File: src/rtl/cs3220_pkg.sv
// cs3220_pkg
// Shared definitions for the cs3220 core front end: opcode values, the
// bit positions of the instruction fields, the shadow pipeline slot
// record, and the bundle of decoded outputs held between decode and RR.
// No ports; imported with `import cs3220_pkg::*;`.
package cs3220_pkg;

    // Opcode values occupying inst[31:26]. Opcode 0 is not an instruction;
    // the all-zero word is the bubble that fetch inserts.
    localparam logic [5:0] OP_ALU_R  = 6'h01;
    localparam logic [5:0] OP_ALU_I  = 6'h02;
    localparam logic [5:0] OP_LOAD   = 6'h03;
    localparam logic [5:0] OP_STORE  = 6'h04;
    localparam logic [5:0] OP_BRANCH = 6'h05;
    localparam logic [5:0] OP_JAL    = 6'h06;

    // Instruction field positions. rs2 overlaps the top of the immediate.
    localparam int OP_MSB  = 31;
    localparam int OP_LSB  = 26;
    localparam int RD_MSB  = 25;
    localparam int RD_LSB  = 21;
    localparam int RS1_MSB = 20;
    localparam int RS1_LSB = 16;
    localparam int RS2_MSB = 15;
    localparam int RS2_LSB = 11;
    localparam int IMM_MSB = 15;
    localparam int IMM_LSB = 0;

    // One entry of the in-flight shadow: is there an instruction, does it
    // write the register file, and which register.
    typedef struct packed {
        logic       valid;
        logic       wr;
        logic [4:0] rd;
    } pipe_slot_t;

    // Registered decode outputs handed to the RR stage.
    typedef struct packed {
        logic        valid;
        logic [31:0] pc;
        logic [5:0]  op;
        logic [4:0]  rd;
        logic [4:0]  rs1;
        logic [4:0]  rs2;
        logic [31:0] imm;
        logic        wr_en;
        logic        is_load;
        logic        is_store;
        logic        is_branch;
        logic        illegal;
    } dec_inst_t;

    // True for the six opcodes the core implements.
    function automatic logic op_known(input logic [5:0] op);
        return (op >= OP_ALU_R) && (op <= OP_JAL);
    endfunction

endpackage

File: src/rtl/hazard_unit.sv
// hazard_unit
// Shadow of the in-flight pipeline (RR, EX, MEM, ...) plus the
// combinational check of the instruction in fetch against it.
// Ports:
//   clk, reset      clock and synchronous active-high reset (clears all slots)
//   flush           squash younger work: slots 0 and 1 empty, older slots age
//   advance         downstream accepted this cycle: shift slot_in into slot 0
//   slot_in         record of whatever decode issues this cycle (bubble or not)
//   rs1/rs2/rd      register specifiers of the instruction in fetch
//   *_use           which of those specifiers the instruction actually uses
//   hazard          a used specifier matches a pending register write
module hazard_unit
    import cs3220_pkg::*;
#(
    parameter int PIPE_DEPTH = 3
) (
    input  logic       clk,
    input  logic       reset,
    input  logic       flush,
    input  logic       advance,
    input  pipe_slot_t slot_in,
    input  logic [4:0] rs1,
    input  logic       rs1_use,
    input  logic [4:0] rs2,
    input  logic       rs2_use,
    input  logic [4:0] rd,
    input  logic       rd_use,
    output logic       hazard
);

    pipe_slot_t slots [PIPE_DEPTH];

    // Shadow shift register. On a flush the instruction in RR (slot 0)
    // is squashed, so it must not age into EX; the branch already in EX
    // and anything older keep moving so their writes are still tracked.
    // With neither flush nor advance the shadow freezes along with RR.
    always_ff @(posedge clk) begin
        if (reset) begin
            for (int i = 0; i < PIPE_DEPTH; i++) begin
                slots[i] <= '0;
            end
        end else if (flush) begin
            slots[0] <= '0;
            for (int i = 1; i < PIPE_DEPTH; i++) begin
                if (i == 1) begin
                    slots[i] <= '0;
                end else begin
                    slots[i] <= slots[i-1];
                end
            end
        end else if (advance) begin
            slots[0] <= slot_in;
            for (int i = 1; i < PIPE_DEPTH; i++) begin
                slots[i] <= slots[i-1];
            end
        end
    end

    // Without forwarding, any pending write to a register the fetch
    // instruction reads or writes blocks it. r0 is excluded upstream: the
    // use flags are never set for r0 and slots never record a write to r0.
    always_comb begin
        hazard = 1'b0;
        for (int i = 0; i < PIPE_DEPTH; i++) begin
            if (slots[i].valid && slots[i].wr) begin
                if ((rs1_use && (rs1 == slots[i].rd)) ||
                    (rs2_use && (rs2 == slots[i].rd)) ||
                    (rd_use  && (rd  == slots[i].rd))) begin
                    hazard = 1'b1;
                end
            end
        end
    end

endmodule

File: src/rtl/decode_stage.sv
// decode_stage
// Decode stage of the cs3220 core. Splits the fetch instruction into
// fields, checks it against the in-flight shadow, and issues either the
// decoded instruction or a bubble into RR.
// Ports:
//   i_clk, i_reset   clock and synchronous active-high reset
//   fetch_pc/inst    instruction held by fetch (32'h0 is a bubble)
//   exec_ld_pc       EX redirect; squash everything younger than EX
//   rr_stall         RR cannot accept this cycle
//   decode_stall     fetch must hold its instruction
//   decode_flush     fetch must drop its instruction
//   dec_*            registered decoded instruction for RR
module decode_stage
    import cs3220_pkg::*;
#(
    parameter int PIPE_DEPTH = 3
) (
    input  logic        i_clk,
    input  logic        i_reset,
    input  logic [31:0] fetch_pc,
    input  logic [31:0] fetch_inst,
    input  logic        exec_ld_pc,
    input  logic        rr_stall,
    output logic        decode_stall,
    output logic        decode_flush,
    output logic        dec_valid,
    output logic [31:0] dec_pc,
    output logic [5:0]  dec_op,
    output logic [4:0]  dec_rd,
    output logic [4:0]  dec_rs1,
    output logic [4:0]  dec_rs2,
    output logic [31:0] dec_imm,
    output logic        dec_wr_en,
    output logic        dec_is_load,
    output logic        dec_is_store,
    output logic        dec_is_branch,
    output logic        dec_illegal
);

    logic [5:0]  op;
    logic [4:0]  rd;
    logic [4:0]  rs1;
    logic [4:0]  rs2;
    logic [31:0] imm;
    logic        known;
    logic        illegal;
    logic        writes_rd;
    logic        reads_rs2;
    logic        wr_en;
    logic        rs1_use;
    logic        rs2_use;
    logic        hazard;
    logic        issue;
    pipe_slot_t  slot_in;
    dec_inst_t   dec_next;
    dec_inst_t   dec_q;

    assign op  = fetch_inst[OP_MSB:OP_LSB];
    assign rd  = fetch_inst[RD_MSB:RD_LSB];
    assign rs1 = fetch_inst[RS1_MSB:RS1_LSB];
    assign rs2 = fetch_inst[RS2_MSB:RS2_LSB];
    assign imm = {{16{fetch_inst[IMM_MSB]}}, fetch_inst[IMM_MSB:IMM_LSB]};

    // Opcode classification. Every known opcode reads rs1; the table only
    // has to say who writes rd and who also reads rs2. A zero opcode is a
    // bubble rather than an illegal instruction, so it sets no use flags.
    always_comb begin
        known     = op_known(op);
        illegal   = (op != 6'h00) && !known;
        writes_rd = 1'b0;
        reads_rs2 = 1'b0;
        case (op)
            OP_ALU_R: begin
                writes_rd = 1'b1;
                reads_rs2 = 1'b1;
            end
            OP_ALU_I, OP_LOAD, OP_JAL: begin
                writes_rd = 1'b1;
            end
            OP_STORE, OP_BRANCH: begin
                reads_rs2 = 1'b1;
            end
            default: begin
            end
        endcase
        wr_en   = writes_rd && (rd != 5'd0);
        rs1_use = known && (rs1 != 5'd0);
        rs2_use = reads_rs2 && (rs2 != 5'd0);
    end

    // Fetch controls come only from inputs and the registered shadow, so
    // no path loops back through fetch. A flush overrides any stall.
    assign decode_flush = exec_ld_pc | i_reset;
    assign decode_stall = (hazard | rr_stall) & ~decode_flush;
    assign issue        = known & ~hazard;

    // What enters shadow slot 0 if RR accepts: the issued instruction's
    // write, or an empty slot for a bubble, hazard or illegal opcode.
    always_comb begin
        slot_in       = '0;
        slot_in.valid = issue;
        slot_in.wr    = issue && wr_en;
        slot_in.rd    = rd;
    end

    hazard_unit #(
        .PIPE_DEPTH(PIPE_DEPTH)
    ) u_hazard (
        .clk     (i_clk),
        .reset   (i_reset),
        .flush   (exec_ld_pc),
        .advance (~rr_stall),
        .slot_in (slot_in),
        .rs1     (rs1),
        .rs1_use (rs1_use),
        .rs2     (rs2),
        .rs2_use (rs2_use),
        .rd      (rd),
        .rd_use  (wr_en),
        .hazard  (hazard)
    );

    // Next decode bundle. Bubbles of any kind are all-zero; an illegal
    // opcode additionally raises dec_illegal so RR can see why.
    always_comb begin
        dec_next = '0;
        if (issue) begin
            dec_next.valid     = 1'b1;
            dec_next.pc        = fetch_pc;
            dec_next.op        = op;
            dec_next.rd        = rd;
            dec_next.rs1       = rs1;
            dec_next.rs2       = rs2;
            dec_next.imm       = imm;
            dec_next.wr_en     = wr_en;
            dec_next.is_load   = (op == OP_LOAD);
            dec_next.is_store  = (op == OP_STORE);
            dec_next.is_branch = (op == OP_BRANCH);
        end else if (illegal) begin
            dec_next.illegal = 1'b1;
        end
    end

    // Output register: reset/flush empty RR, an RR stall holds it,
    // otherwise it takes whatever decode produced this cycle.
    always_ff @(posedge i_clk) begin
        if (i_reset || exec_ld_pc) begin
            dec_q <= '0;
        end else if (!rr_stall) begin
            dec_q <= dec_next;
        end
    end

    assign dec_valid     = dec_q.valid;
    assign dec_pc        = dec_q.pc;
    assign dec_op        = dec_q.op;
    assign dec_rd        = dec_q.rd;
    assign dec_rs1       = dec_q.rs1;
    assign dec_rs2       = dec_q.rs2;
    assign dec_imm       = dec_q.imm;
    assign dec_wr_en     = dec_q.wr_en;
    assign dec_is_load   = dec_q.is_load;
    assign dec_is_store  = dec_q.is_store;
    assign dec_is_branch = dec_q.is_branch;
    assign dec_illegal   = dec_q.illegal;

endmodule

File: config.mk
export PLATFORM = asap7
export DESIGN_NAME = decode_stage
export DESIGN_NICKNAME = d
export VERILOG_FILES = /design/src/rtl/cs3220_pkg.sv /design/src/rtl/hazard_unit.sv /design/src/rtl/decode_stage.sv
export SDC_FILE = /design/constraint.sdc
export NUM_CORES = 1
export LEC_CHECK = 0
export BUFFER_PORTS_ARGS = -buffer_cell BUFx2_ASAP7_75t_R
export CAP_MARGIN = 20
export CELL_PAD_IN_SITES_DETAIL_PLACEMENT = 1
export CELL_PAD_IN_SITES_GLOBAL_PLACEMENT = 1
export CORE_UTILIZATION = 40
export CORNER = BC
export CTS_BUF_LIST = BUFx4_ASAP7_75t_R
export CTS_CLUSTER_SIZE = 24
export DETAILED_ROUTE_END_ITERATION = 10
export GPL_TIMING_DRIVEN = 0
export HOLD_SLACK_MARGIN = 8.0
export PLACE_DENSITY = 0.89
export SETUP_SLACK_MARGIN = 5.0
export SLEW_MARGIN = 20
export SYNTH_ARGS = -nofsm -noshare
export SYNTH_HDL_FRONTEND = slang
export SYNTH_SLANG_ARGS = --single-unit
File: constraint.sdc
# times in ps, capacitances in fF
create_clock -name i_clk -period 510 [get_ports i_clk]
set_clock_uncertainty 20 [all_clocks]
set_input_delay 153 -clock i_clk [delete_from_list [all_inputs] [get_ports i_clk]]
set_output_delay 153 -clock i_clk [all_outputs]
set_load 1 [all_outputs]
==> run summary, run 1 <==
Post-Layout Inst Area: 72.8 µm²
Avg Cell Area, Syn: 0.140 µm²
CP Depth: 8
CP delay by family, top: simple AND/OR/NAND/NOR gates
Cells after Synth: 408
DR top layer: M5
Max clock buf depth: 2
Core Rows: 43
simple-gate share of the synthesized area: 7.89%
Die Y: 13.9 µm
H-tree Lvls: 3
RePlAce Congestion: 0.589
CP Launch Point: fetch_inst[19]
Via Count: 4570
CP Capture Type: primary output
most frequent CP cell: BUFx3
Min-Delay Path Class: flip-flop to flip-flop
Max Slew Vio Count: 0
Max VDD drop: 1.91 mV
later-pin clock latency in the skew report: 49 ps
worst r2r dst: dec_rd[3]
number of global-route vias before repair: 4571
crit path max-delay cell type: OR5x1
post-DR vias/cell: 6.81
critical path class: primary input to primary output
Worst-Margin Slew: 79.6 ps
Post-synth ARST share: 0%
first-pass GRT wire length: 2300 µm
Cell Area, Placed: 70.9 µm²
Worst setup SP type: primary input
Core Util, Final: 52.7%
Starting DRT DRC Count: 120
P_leak: 47.9 nW
Syn. warnings: 1
f_max: 2040 MHz
grt total ovfl: 0
complex-gate fraction of the synthesized area: 20.3%
TNS Setup: 0 ps
clk sinks: 88
Netlist Area Pre-Place: 56.9 µm²
1st-pass router iterations: 4
Diodes inserted: 0
most frequent cell after synthesis: DFFHQNx1
WL per Instance: 2.20 µm
largest net degree at the start of global routing: 20
Adder-Cell Fraction of Synth Area: 0%
post-synthesis xor/xnor area fraction: 12.7%
post-synth top area share: 45.1%
total clock buffers created by CTS: 9
Yosys reg bits: 88
final setup violation count: 0
GRT Overall Usage: 9.47%
I/O pin count: 161
share of post-route cells with drive strength above 1: 49.1%
R2R Path Start: u_hazard.slots[0][0]
Layout fillers: 965
Worst Path Buf+Inv: 2
Root Driver: BUFx4
die width: 13.9 µm
CTS tree: built
final WL: 1480 µm
status: finished clean
final worst path period share: 96.3%
Core ar.: 138 µm²
Die ar.: 194 µm²
CP cell instances: BUFx3, OR5x1, AND5x1, AO32x1, AOI211x1, AND4x2, OAI21x1, BUFx3
M4 WL: 161 µm
top area cells in the synthesized netlist: DFFHQNx1 (45%), AO32x1 (13%), XOR2x2 (13%)
CP max FO: 5
required time of the critical path: 337 ps
Final HPWL DP: 1180 µm
post-route ant nets: 0
Clock transition at path regs: 22 ps
area leader, netlist: DFFHQNx1
# nets final: 648
CTS Hold Bufs: 0
sequential fraction of the synthesis area: 45.1%
R2R Setup Slk: 223 ps
unrepaired setup endpoints after global routing: false
Critical Path Max Stage Delay: 37 ps
Period minus WS final: 491 ps
Final Hold Fails: 0
drc violations: 0
Rel. slew slack: 75.1%
Final WS setup: 19.1 ps
Cell variety after synth: 27
Worst Hold Slack: 17.6 ps
crit path capture: decode_stall
maxcap violations: 0
post-route M2 wirelength: 517 µm
largest family of logic cells by synthesized area: compound AO/OA/AOI/OAI gates
Pwr Density: 6420 nW/µm²
Synth-to-Final Area Change: 27.8%
dpl ws: -22.2 ps
Top FF cell, synth: DFFHQNx1
Reg2Reg Depth: 9
Starting Density: 41.3%
Post-synth top cells: DFFHQNx1 (88), INVx1 (80), AO32x1 (65)
Worst EP arrival: 318 ps
number of port buffers: 156
M3 WL: 698 µm
cell usage in the layout (no fill, tap or decap), drive strengths merged, types with 4 or more instances in the layout:
cell,n
BUF,225
DFFHQN,88
INV,86
AO32,67
XOR2,45
OAI22,14
AND5,8
AND3,8
AO22,6
AND4,6
NOR2,5
AO21,4
kinds of logic (layout without fill, tap and decap cells):
family | Yosys count | count (layout)
AND/OR/NAND/NOR | 43 | 43
flip-flops | 88 | 88
other | 1 | 3
AO/OA/AOI/OAI | 95 | 95
XOR/XNOR | 45 | 45
buffers and inverters | 136 | 311
final cells by class:
type,instances,area [µm²],share of cell area [%]
Buffer,54,4.17,5.73
Timing Repair Buffer,161,11.9,16.4
Clock buffer,10,1.02,1.40
Clock inverter,6,0.539,0.741
Inverter,80,3.50,4.81
Tap cell,86,2.51,3.45
Multi-Input combinational cell,183,23.3,32.0
Tie cell,3,0.131,0.180
Sequential cell,88,25.7,35.3
through the flow:
stage,cells,power (mW)
2_1_floorplan,410,0.302
3_3_place_gp,652,0.323
3_5_place_dp,652,0.324
4_1_cts,672,0.469
5_1_grt,671,0.480
6_report,671,0.467
worst reg2reg max path, delay by kind of cell (launching register included):
family	cells	stage delay, ps
buffers and inverters	3	64
flip-flops	1	59
AO/OA/AOI/OAI	3	57
AND/OR/NAND/NOR	2	50
XOR/XNOR	1	30
timing repair:
item | in CTS | in global routing
hold endpoints to repair | 0 | 0
setup endpoints to repair | 1 | 1
pin swaps | 5 | 3
setup buffers | 5 | 0
resized for setup | 10 | 1
routing by layer:
layer	vias to the layer above	GRT usage (%)
M1	1741	-
M2	2395	18.9
M3	318	19.0
M4	116	4.39
M5	0	4.17
M6	0	0
M7	-	0
report_power, final:
part | switching, mW | leakage, nW | internal, mW | total (mW)
logic | 0.0223 | 32.2 | 0.0293 | 0.0516
clock network | 0.0974 | 1.17 | 0.0552 | 0.153
registers | 0.00178 | 14.5 | 0.261 | 0.263
flip-flops by register name, indices dropped and copies added (netlist names), 3 cells and up:
signal and cells:
dec_imm 12, dec_pc 32, dec_rd 5, u_hazard.slots 21
dec_rs1 5, dec_rs2 4, dec_op 3
how the worst min path moves through the flow:
| stage | from | endpoint | slack, ps | depth (start not counted) |
|---|---|---|---|---|
| after floorplan | u_hazard.slots[0][19] | u_hazard.slots[0][19] | 15 | 1 |
| after global placement | u_hazard.slots[0][19] | u_hazard.slots[0][19] | 16 | 1 |
| after detailed placement | u_hazard.slots[0][19] | u_hazard.slots[0][19] | 17 | 1 |
| after CTS | u_hazard.slots[0][19] | u_hazard.slots[0][19] | 17 | 1 |
| after global routing | u_hazard.slots[0][19] | u_hazard.slots[0][19] | 19 | 1 |
| final | u_hazard.slots[0][19] | u_hazard.slots[0][19] | 18 | 1 |
No activity file was read; power rests on OpenSTA's default activity.
==> inputs of run 2 (changes only) <==
--- a/config.mk
+++ b/config.mk
@@ -6,5 +6,5 @@
 export NUM_CORES = 1
 export LEC_CHECK = 0
-export BUFFER_PORTS_ARGS = -buffer_cell BUFx2_ASAP7_75t_R
+export BUFFER_PORTS_ARGS = -buffer_cell BUFx4_ASAP7_75t_R
 export CAP_MARGIN = 20
 export CELL_PAD_IN_SITES_DETAIL_PLACEMENT = 1
@@ -17,4 +17,5 @@
 export GPL_TIMING_DRIVEN = 0
 export HOLD_SLACK_MARGIN = 8.0
+export MAX_ROUTING_LAYER = M5
 export PLACE_DENSITY = 0.89
 export SETUP_SLACK_MARGIN = 5.0
==> constraint.sdc (replaced) <==
# times in ps, capacitances in fF
create_clock -name i_clk -period 510 [get_ports i_clk]
set_clock_uncertainty 20 [all_clocks]
set_input_delay 102 -clock i_clk [delete_from_list [all_inputs] [get_ports i_clk]]
set_output_delay 102 -clock i_clk [all_outputs]
set_load 1 [all_outputs]
==> run 2 against run 1 <==
Clock power fell by 6%. Critical path depth rose by 2. Sequential share of layout area fell by 1.9 points. Clock-buffer cell count did not move. Non-clock buffer count fell by 3. Largest cell class unchanged.
==> run summary, run 2 (synthesis results as in run 1) <==
Starting DRT DRC Count: 104 (-13%)
Final Non-Filler Cells: 667 (-0.60%)
total clock buffers created by CTS: 9 (unchanged)
grt total ovfl: 0 (unchanged)
worst r2r dst: dec_rd[3]
GRT Overall Usage: 12.8% (+3.3 points)
post-DR vias/cell: 6.82 (+0.16%)
CTS tree: built
post-route ant nets: 0 (unchanged)
P_leak: 53.1 nW (+11%)
Clock transition at path regs: 19 ps (-4 ps)
Rel. slew slack: 74.8% (-0.29 points)
Die ar.: 194 µm² (unchanged)
Post-CTS Resized: 0 (-10)
most frequent cells in the layout: BUFx4 (166), DFFHQNx1 (88), INVx1 (80)
max FFs per register: 32 (unchanged)
required time of the critical path: 388 ps (+51 ps)
Root Driver: BUFx4
share of post-route cells with drive strength above 1: 48.4% (-0.69 points)
power share of the clock group: 30.9% (-1.8 points)
Final HPWL DP: 1240 µm (+5.1%)
crit path capture: decode_stall
final setup violation count: 0 (unchanged)
WL per Instance: 2.28 µm (+3.6%)
CTS Hold Bufs: 0 (unchanged)
status: finished clean
final worst path period share: 85.7% (-11 points)
Internal Power: 0.351 mW (+1.5%)
clk sinks: 88 (unchanged)
Worst Hold Slack: 16.8 ps (-0.726 ps)
Die Y: 13.9 µm (unchanged)
Reg power frac: 56.4% (about the same)
TNS Setup: 0 ps (unchanged)
Core Rows: 43 (unchanged)
Max Slew Vio Count: 0 (unchanged)
Min-Delay Path Class: flip-flop to flip-flop
unrepaired setup endpoints after global routing: false
CP Launch Point: fetch_inst[20]
Period minus WS final: 437 ps (-53.7 ps)
later-pin clock latency in the skew report: 49 ps (about the same)
H-tree Lvls: 3 (unchanged)
R2R Setup Slk: 250 ps (+28 ps)
placed cells: 652 (unchanged)
Reg2Reg Depth: 8 (-1)
Worst-Margin Slew: 80.5 ps (+0.913 ps)
die width: 13.9 µm (unchanged)
Core ar.: 138 µm² (unchanged)
1st-pass router iterations: 2 (-2)
drc violations: 0 (unchanged)
number of port buffers: 156 (unchanged)
f_max: 2290 MHz (+12%)
Diodes inserted: 0 (unchanged)
Final Hold Fails: 0 (unchanged)
R2R Path Start: u_hazard.slots[0][0]
critical path class: primary input to primary output
Worst setup SP type: primary input
CP Capture Type: primary output
Via Count: 4550 (-0.44%)
largest net degree at the start of global routing: 20 (unchanged)
Max clock buf depth: 2 (unchanged)
final WL: 1520 µm (+3.0%)
Starting Density: 41.3% (unchanged)
maxcap violations: 0 (unchanged)
# nets final: 645 (-0.46%)
number of global-route vias before repair: 4590 (+0.42%)
Gate power share: 12.7% (+1.7 points)
Max VDD drop: 1.81 mV (-4.8%)
leading cell type in the layout, fill and taps excluded: BUFx4
Pwr Density: 6060 nW/µm² (-5.5%)
first-pass GRT wire length: 2360 µm (+2.9%)
I/O pin count: 161 (unchanged)
# Post-CTS Setup Buffers: 0 (-5)
Core Util, Final: 55.7% (+3.0 points)
sw frac: 24.8% (-1.2 points)
NetSw: 0.115 mW (-4.9%)
Synth-to-Final Area Change: 35.0%
Worst EP arrival: 315 ps (-3 ps)
CP max FO: 10 (+5)
RePlAce Congestion: 0.609 (+3.5%)
-- run 2: cell types whose count changed in the layout (fill, tap and decap cells not counted), sizes merged --
cell,before,now
INV,86,85
BUF,225,222
-- run 2: worst max-delay path: stages --
cell      delay [ps]
BUFx4             20
OR5x1             39
AND5x1            19
AO32x1            22
AOI211x1          13
AND4x2            32
BUFx6f            19
BUFx6f            17
OAI21x1            7
BUFx4             21
-- run 2: area by class of cell --
class                      count  area (µm²)
multi-input combinational    183        23.3
fill                         965        61.1
timing repair buffer         156        15.9
buffer                        56        4.46
tie                            3       0.131
clock inverter                 5       0.408
tap                           86        2.51
sequential                    88        25.7
inverter                      80        3.50
clock buffer                  10        1.02
-- run 2: per-layer routing --
layer / wire (µm) / up-vias / track usage, %
M3: 742 / 309 / 20.0
M7: 0 / - / -
M2: 512 / 2395 / 18.8
M5: 96 / 0 / 4.00
M1: - / 1734 / -
M6: 0 / 0 / -
M4: 171 / 112 / 5.15
-- run 2: through the flow --
stage	setup slack [ps]	area [µm²]	power, mW
3_5_place_dp	74.8	75.4	0.332
4_1_cts	74.4	76.9	0.468
2_1_floorplan	129	57.0	0.302
3_3_place_gp	75.7	75.4	0.331
5_1_grt	65.5	76.9	0.477
6_report	72.7	76.9	0.466
-- run 2: worst min path at each step --
stage / from / endpoint / cells past startpoint
global route: u_hazard.slots[0][19] / u_hazard.slots[0][19] / 1
global placement: u_hazard.slots[0][19] / u_hazard.slots[0][19] / 1
floorplan: u_hazard.slots[0][19] / u_hazard.slots[0][19] / 1
CTS: u_hazard.slots[0][19] / u_hazard.slots[0][19] / 1
detailed placement: u_hazard.slots[0][19] / u_hazard.slots[0][19] / 1
finish: u_hazard.slots[0][19] / u_hazard.slots[0][19] / 1
-- run 2: power by group through the flow --
stage	clock, mW	combinational (mW)	sequential (mW)
after CTS	0.146	0.0590	0.263
after global placement	0	0.0578	0.273
after global routing	0.153	0.0610	0.263
final	0.144	0.0591	0.263
after floorplan	0	0.0286	0.273
after detailed placement	0	0.0587	0.273
==> inputs of run 3 (changes only) <==
==> constraint.sdc (replaced) <==
# times in ps, capacitances in fF
create_clock -name i_clk -period 510 [get_ports i_clk]
set_clock_uncertainty 20 [all_clocks]
set_input_delay 25.5 -clock i_clk [delete_from_list [all_inputs] [get_ports i_clk]]
set_output_delay 25.5 -clock i_clk [all_outputs]
set_load 1 [all_outputs]
==> run 3 against run 2 <==
Global-route usage rose by 3.4 points. Worst setup slack improved by 96 ps. Sequential share of layout area fell by 5.3 points. Worst hold slack got worse by 8.2 ps. Via count rose by 30%. Largest cell class is now non-clock buffers. Sequential power barely moved. Die area did not move. Register-to-register slack got worse by 19 ps. Wire length rose by 52%. Non-clock buffer count rose by 199.
==> run summary, run 3 (synthesis results as in run 1) <==
Pwr Density: 5480 nW/µm² (-9.6%)
power share of the clock group: 30.1% (-0.8 points)
Max VDD drop: 1.99 mV (+9.7%)
Final Non-Filler Cells: 866 (+30%)
Worst Hold Slack: 8.64 ps (-8.20 ps)
final setup violation count: 0 (unchanged)
final WL: 2320 µm (+52%)
NetSw: 0.131 mW (+14%)
Reg area: 25.7 µm² (unchanged)
die width: 13.9 µm (unchanged)
maxcap violations: 0 (unchanged)
Reg power frac: 52.5% (-3.9 points)
number of port buffers: 156 (unchanged)
Core Rows: 43 (unchanged)
Max clock buf depth: 2 (unchanged)
required time of the critical path: 465 ps (+77 ps)
share of post-route cells with drive strength above 1: 61.5% (+13 points)
number of global-route vias before repair: 5359 (+17%)
max FFs per register: 32 (unchanged)
drc violations: 0 (unchanged)
Final WS setup: 169 ps (+95.9 ps)
Min-Delay Path Class: primary input to flip-flop
CP delay by family, top: flip-flops
clk sinks: 88 (unchanged)
# nets final: 844 (+31%)
final worst path period share: 66.9% (-19 points)
Root Driver: BUFx4
most frequent cells in the layout: BUFx2 (249), BUFx4 (166), DFFHQNx1 (88)
placed cells: 652 (unchanged)
sw frac: 26.3% (+1.5 points)
Critical Path Max Stage Delay: 60 ps (+21 ps)
CP cell instances: XOR2x2, AND5x1, AO32x1, AOI211x1, AND4x2, BUFx6f, BUFx6f, OAI21x1, BUFx4
multi-input logic area: 23.3 µm² (unchanged)
CP Capture Type: primary output
WL per Instance: 2.68 µm (+17%)
post-route ant nets: 0 (unchanged)
TNS Setup: 0 ps (unchanged)
RePlAce Congestion: 0.609 (unchanged)
Layout fillers: 1105 (+15%)
unrepaired setup endpoints after global routing: false
Die ar.: 194 µm² (unchanged)
Internal Power: 0.369 mW (+5.3%)
leading cell type in the layout, fill and taps excluded: BUFx2
I/O pin count: 161 (unchanged)
f_max: 2930 MHz (+28%)
Worst-Margin Slew: 82.8 ps (+2.33 ps)
Final Hold Fails: 0 (unchanged)
dpl ws: 228 ps (+153 ps)
Final HPWL DP: 1240 µm (unchanged)
Worst setup SP type: flip-flop
Starting DRT DRC Count: 89 (-14%)
total clock buffers created by CTS: 9 (unchanged)
first-pass GRT wire length: 2970 µm (+26%)
Core ar.: 138 µm² (unchanged)
H-tree Lvls: 3 (unchanged)
crit path max-delay cell type: DFFHQNx1
Diodes inserted: 0 (unchanged)
1st-pass router iterations: 4 (+2)
Post-Layout Inst Area: 91.4 µm² (+19%)
Pwr Total: 0.501 mW (+7.4%)
CP max FO: 10 (unchanged)
Gate power share: 17.4% (+4.7 points)
post-DR vias/cell: 6.82 (about the same)
Synth-to-Final Area Change: 60.5%
Worst Path Buf+Inv: 3 (-1)
critical path class: flip-flop to primary output
status: finished clean
P_leak: 63.4 nW (+19%)
Worst EP arrival: 296 ps (-19 ps)
Period minus WS final: 341 ps (-95.9 ps)
CTS tree: built
Core Util, Final: 66.2% (+11 points)
Clock transition at path regs: 22 ps (+4 ps)
GRT Overall Usage: 16.1% (+3.4 points)
largest net degree at the start of global routing: 20 (unchanged)
Via Count: 5910 (+30%)
Cell Area, Placed: 75.4 µm² (unchanged)
grt total ovfl: 0 (unchanged)
Die Y: 13.9 µm (unchanged)
later-pin clock latency in the skew report: 50 ps (about the same)
Rel. slew slack: 74.1% (-0.73 points)
Max Slew Vio Count: 0 (unchanged)
Starting Density: 41.3% (unchanged)
most frequent CP cell: BUFx6f
## run 3: changes by cell type in the layout (fill, tap and decap cells not counted)
| cell | delta |
|---|---|
| BUFx2 | +199 |
## run 3: what timing repair did
item	CTS	global route
endpoints found under the hold margin	86	42
gates resized for setup	0	0
hold buffers	135	64
setup buffers	0	0
## run 3: final cells by class
type                            instances  share of cell area [%]
Tap cell                               86                    2.74
Multi-Input combinational cell        183                    25.5
Clock buffer                           10                    1.12
Tie cell                                3                   0.144
Sequential cell                        88                    28.1
Inverter                               80                    3.83
Clock inverter                          5                   0.447
Buffer                                 56                    4.88
Timing Repair Buffer                  355                    33.3
## run 3: worst min-delay path, cell delays in order
cell	delay [ps]
BUFx4	15
NOR3x1	17
AND3x1	17
AO32x1	16
## run 3: worst paths after layout
| kind | start | endpoint | slack [ps] | cells after the start |
|---|---|---|---|---|
| setup / recovery | u_hazard.slots[0][0] | decode_stall | 169 | 9 |
| hold / removal | fetch_inst[30] | dec_is_load | 9 | 4 |
| hold reg to reg | u_hazard.slots[0][19] | u_hazard.slots[0][19] | 19 | 1 |
| setup reg to reg | u_hazard.slots[0][0] | dec_imm[9] | 231 | 9 |
## run 3: power groups by stage
stage / Sequential, mW / Combinational (mW) / Clock (mW)
floorplan: 0.273 / 0.0286 / 0
global placement: 0.273 / 0.0578 / 0
detailed placement: 0.273 / 0.0587 / 0
CTS: 0.263 / 0.0748 / 0.146
global route: 0.263 / 0.0893 / 0.156
finish: 0.263 / 0.0871 / 0.151
## run 3: per-layer routing
| metal | vias to the layer above | global-route usage, % | routed length, µm |
|---|---|---|---|
| M1 | 2132 | - | - |
| M2 | 3156 | 23.1 | 733 |
| M3 | 490 | 27.3 | 1240 |
| M4 | 132 | 5.33 | 227 |
| M5 | 0 | 4.30 | 122 |
| M6 | 0 | - | 0 |
| M7 | - | - | 0 |
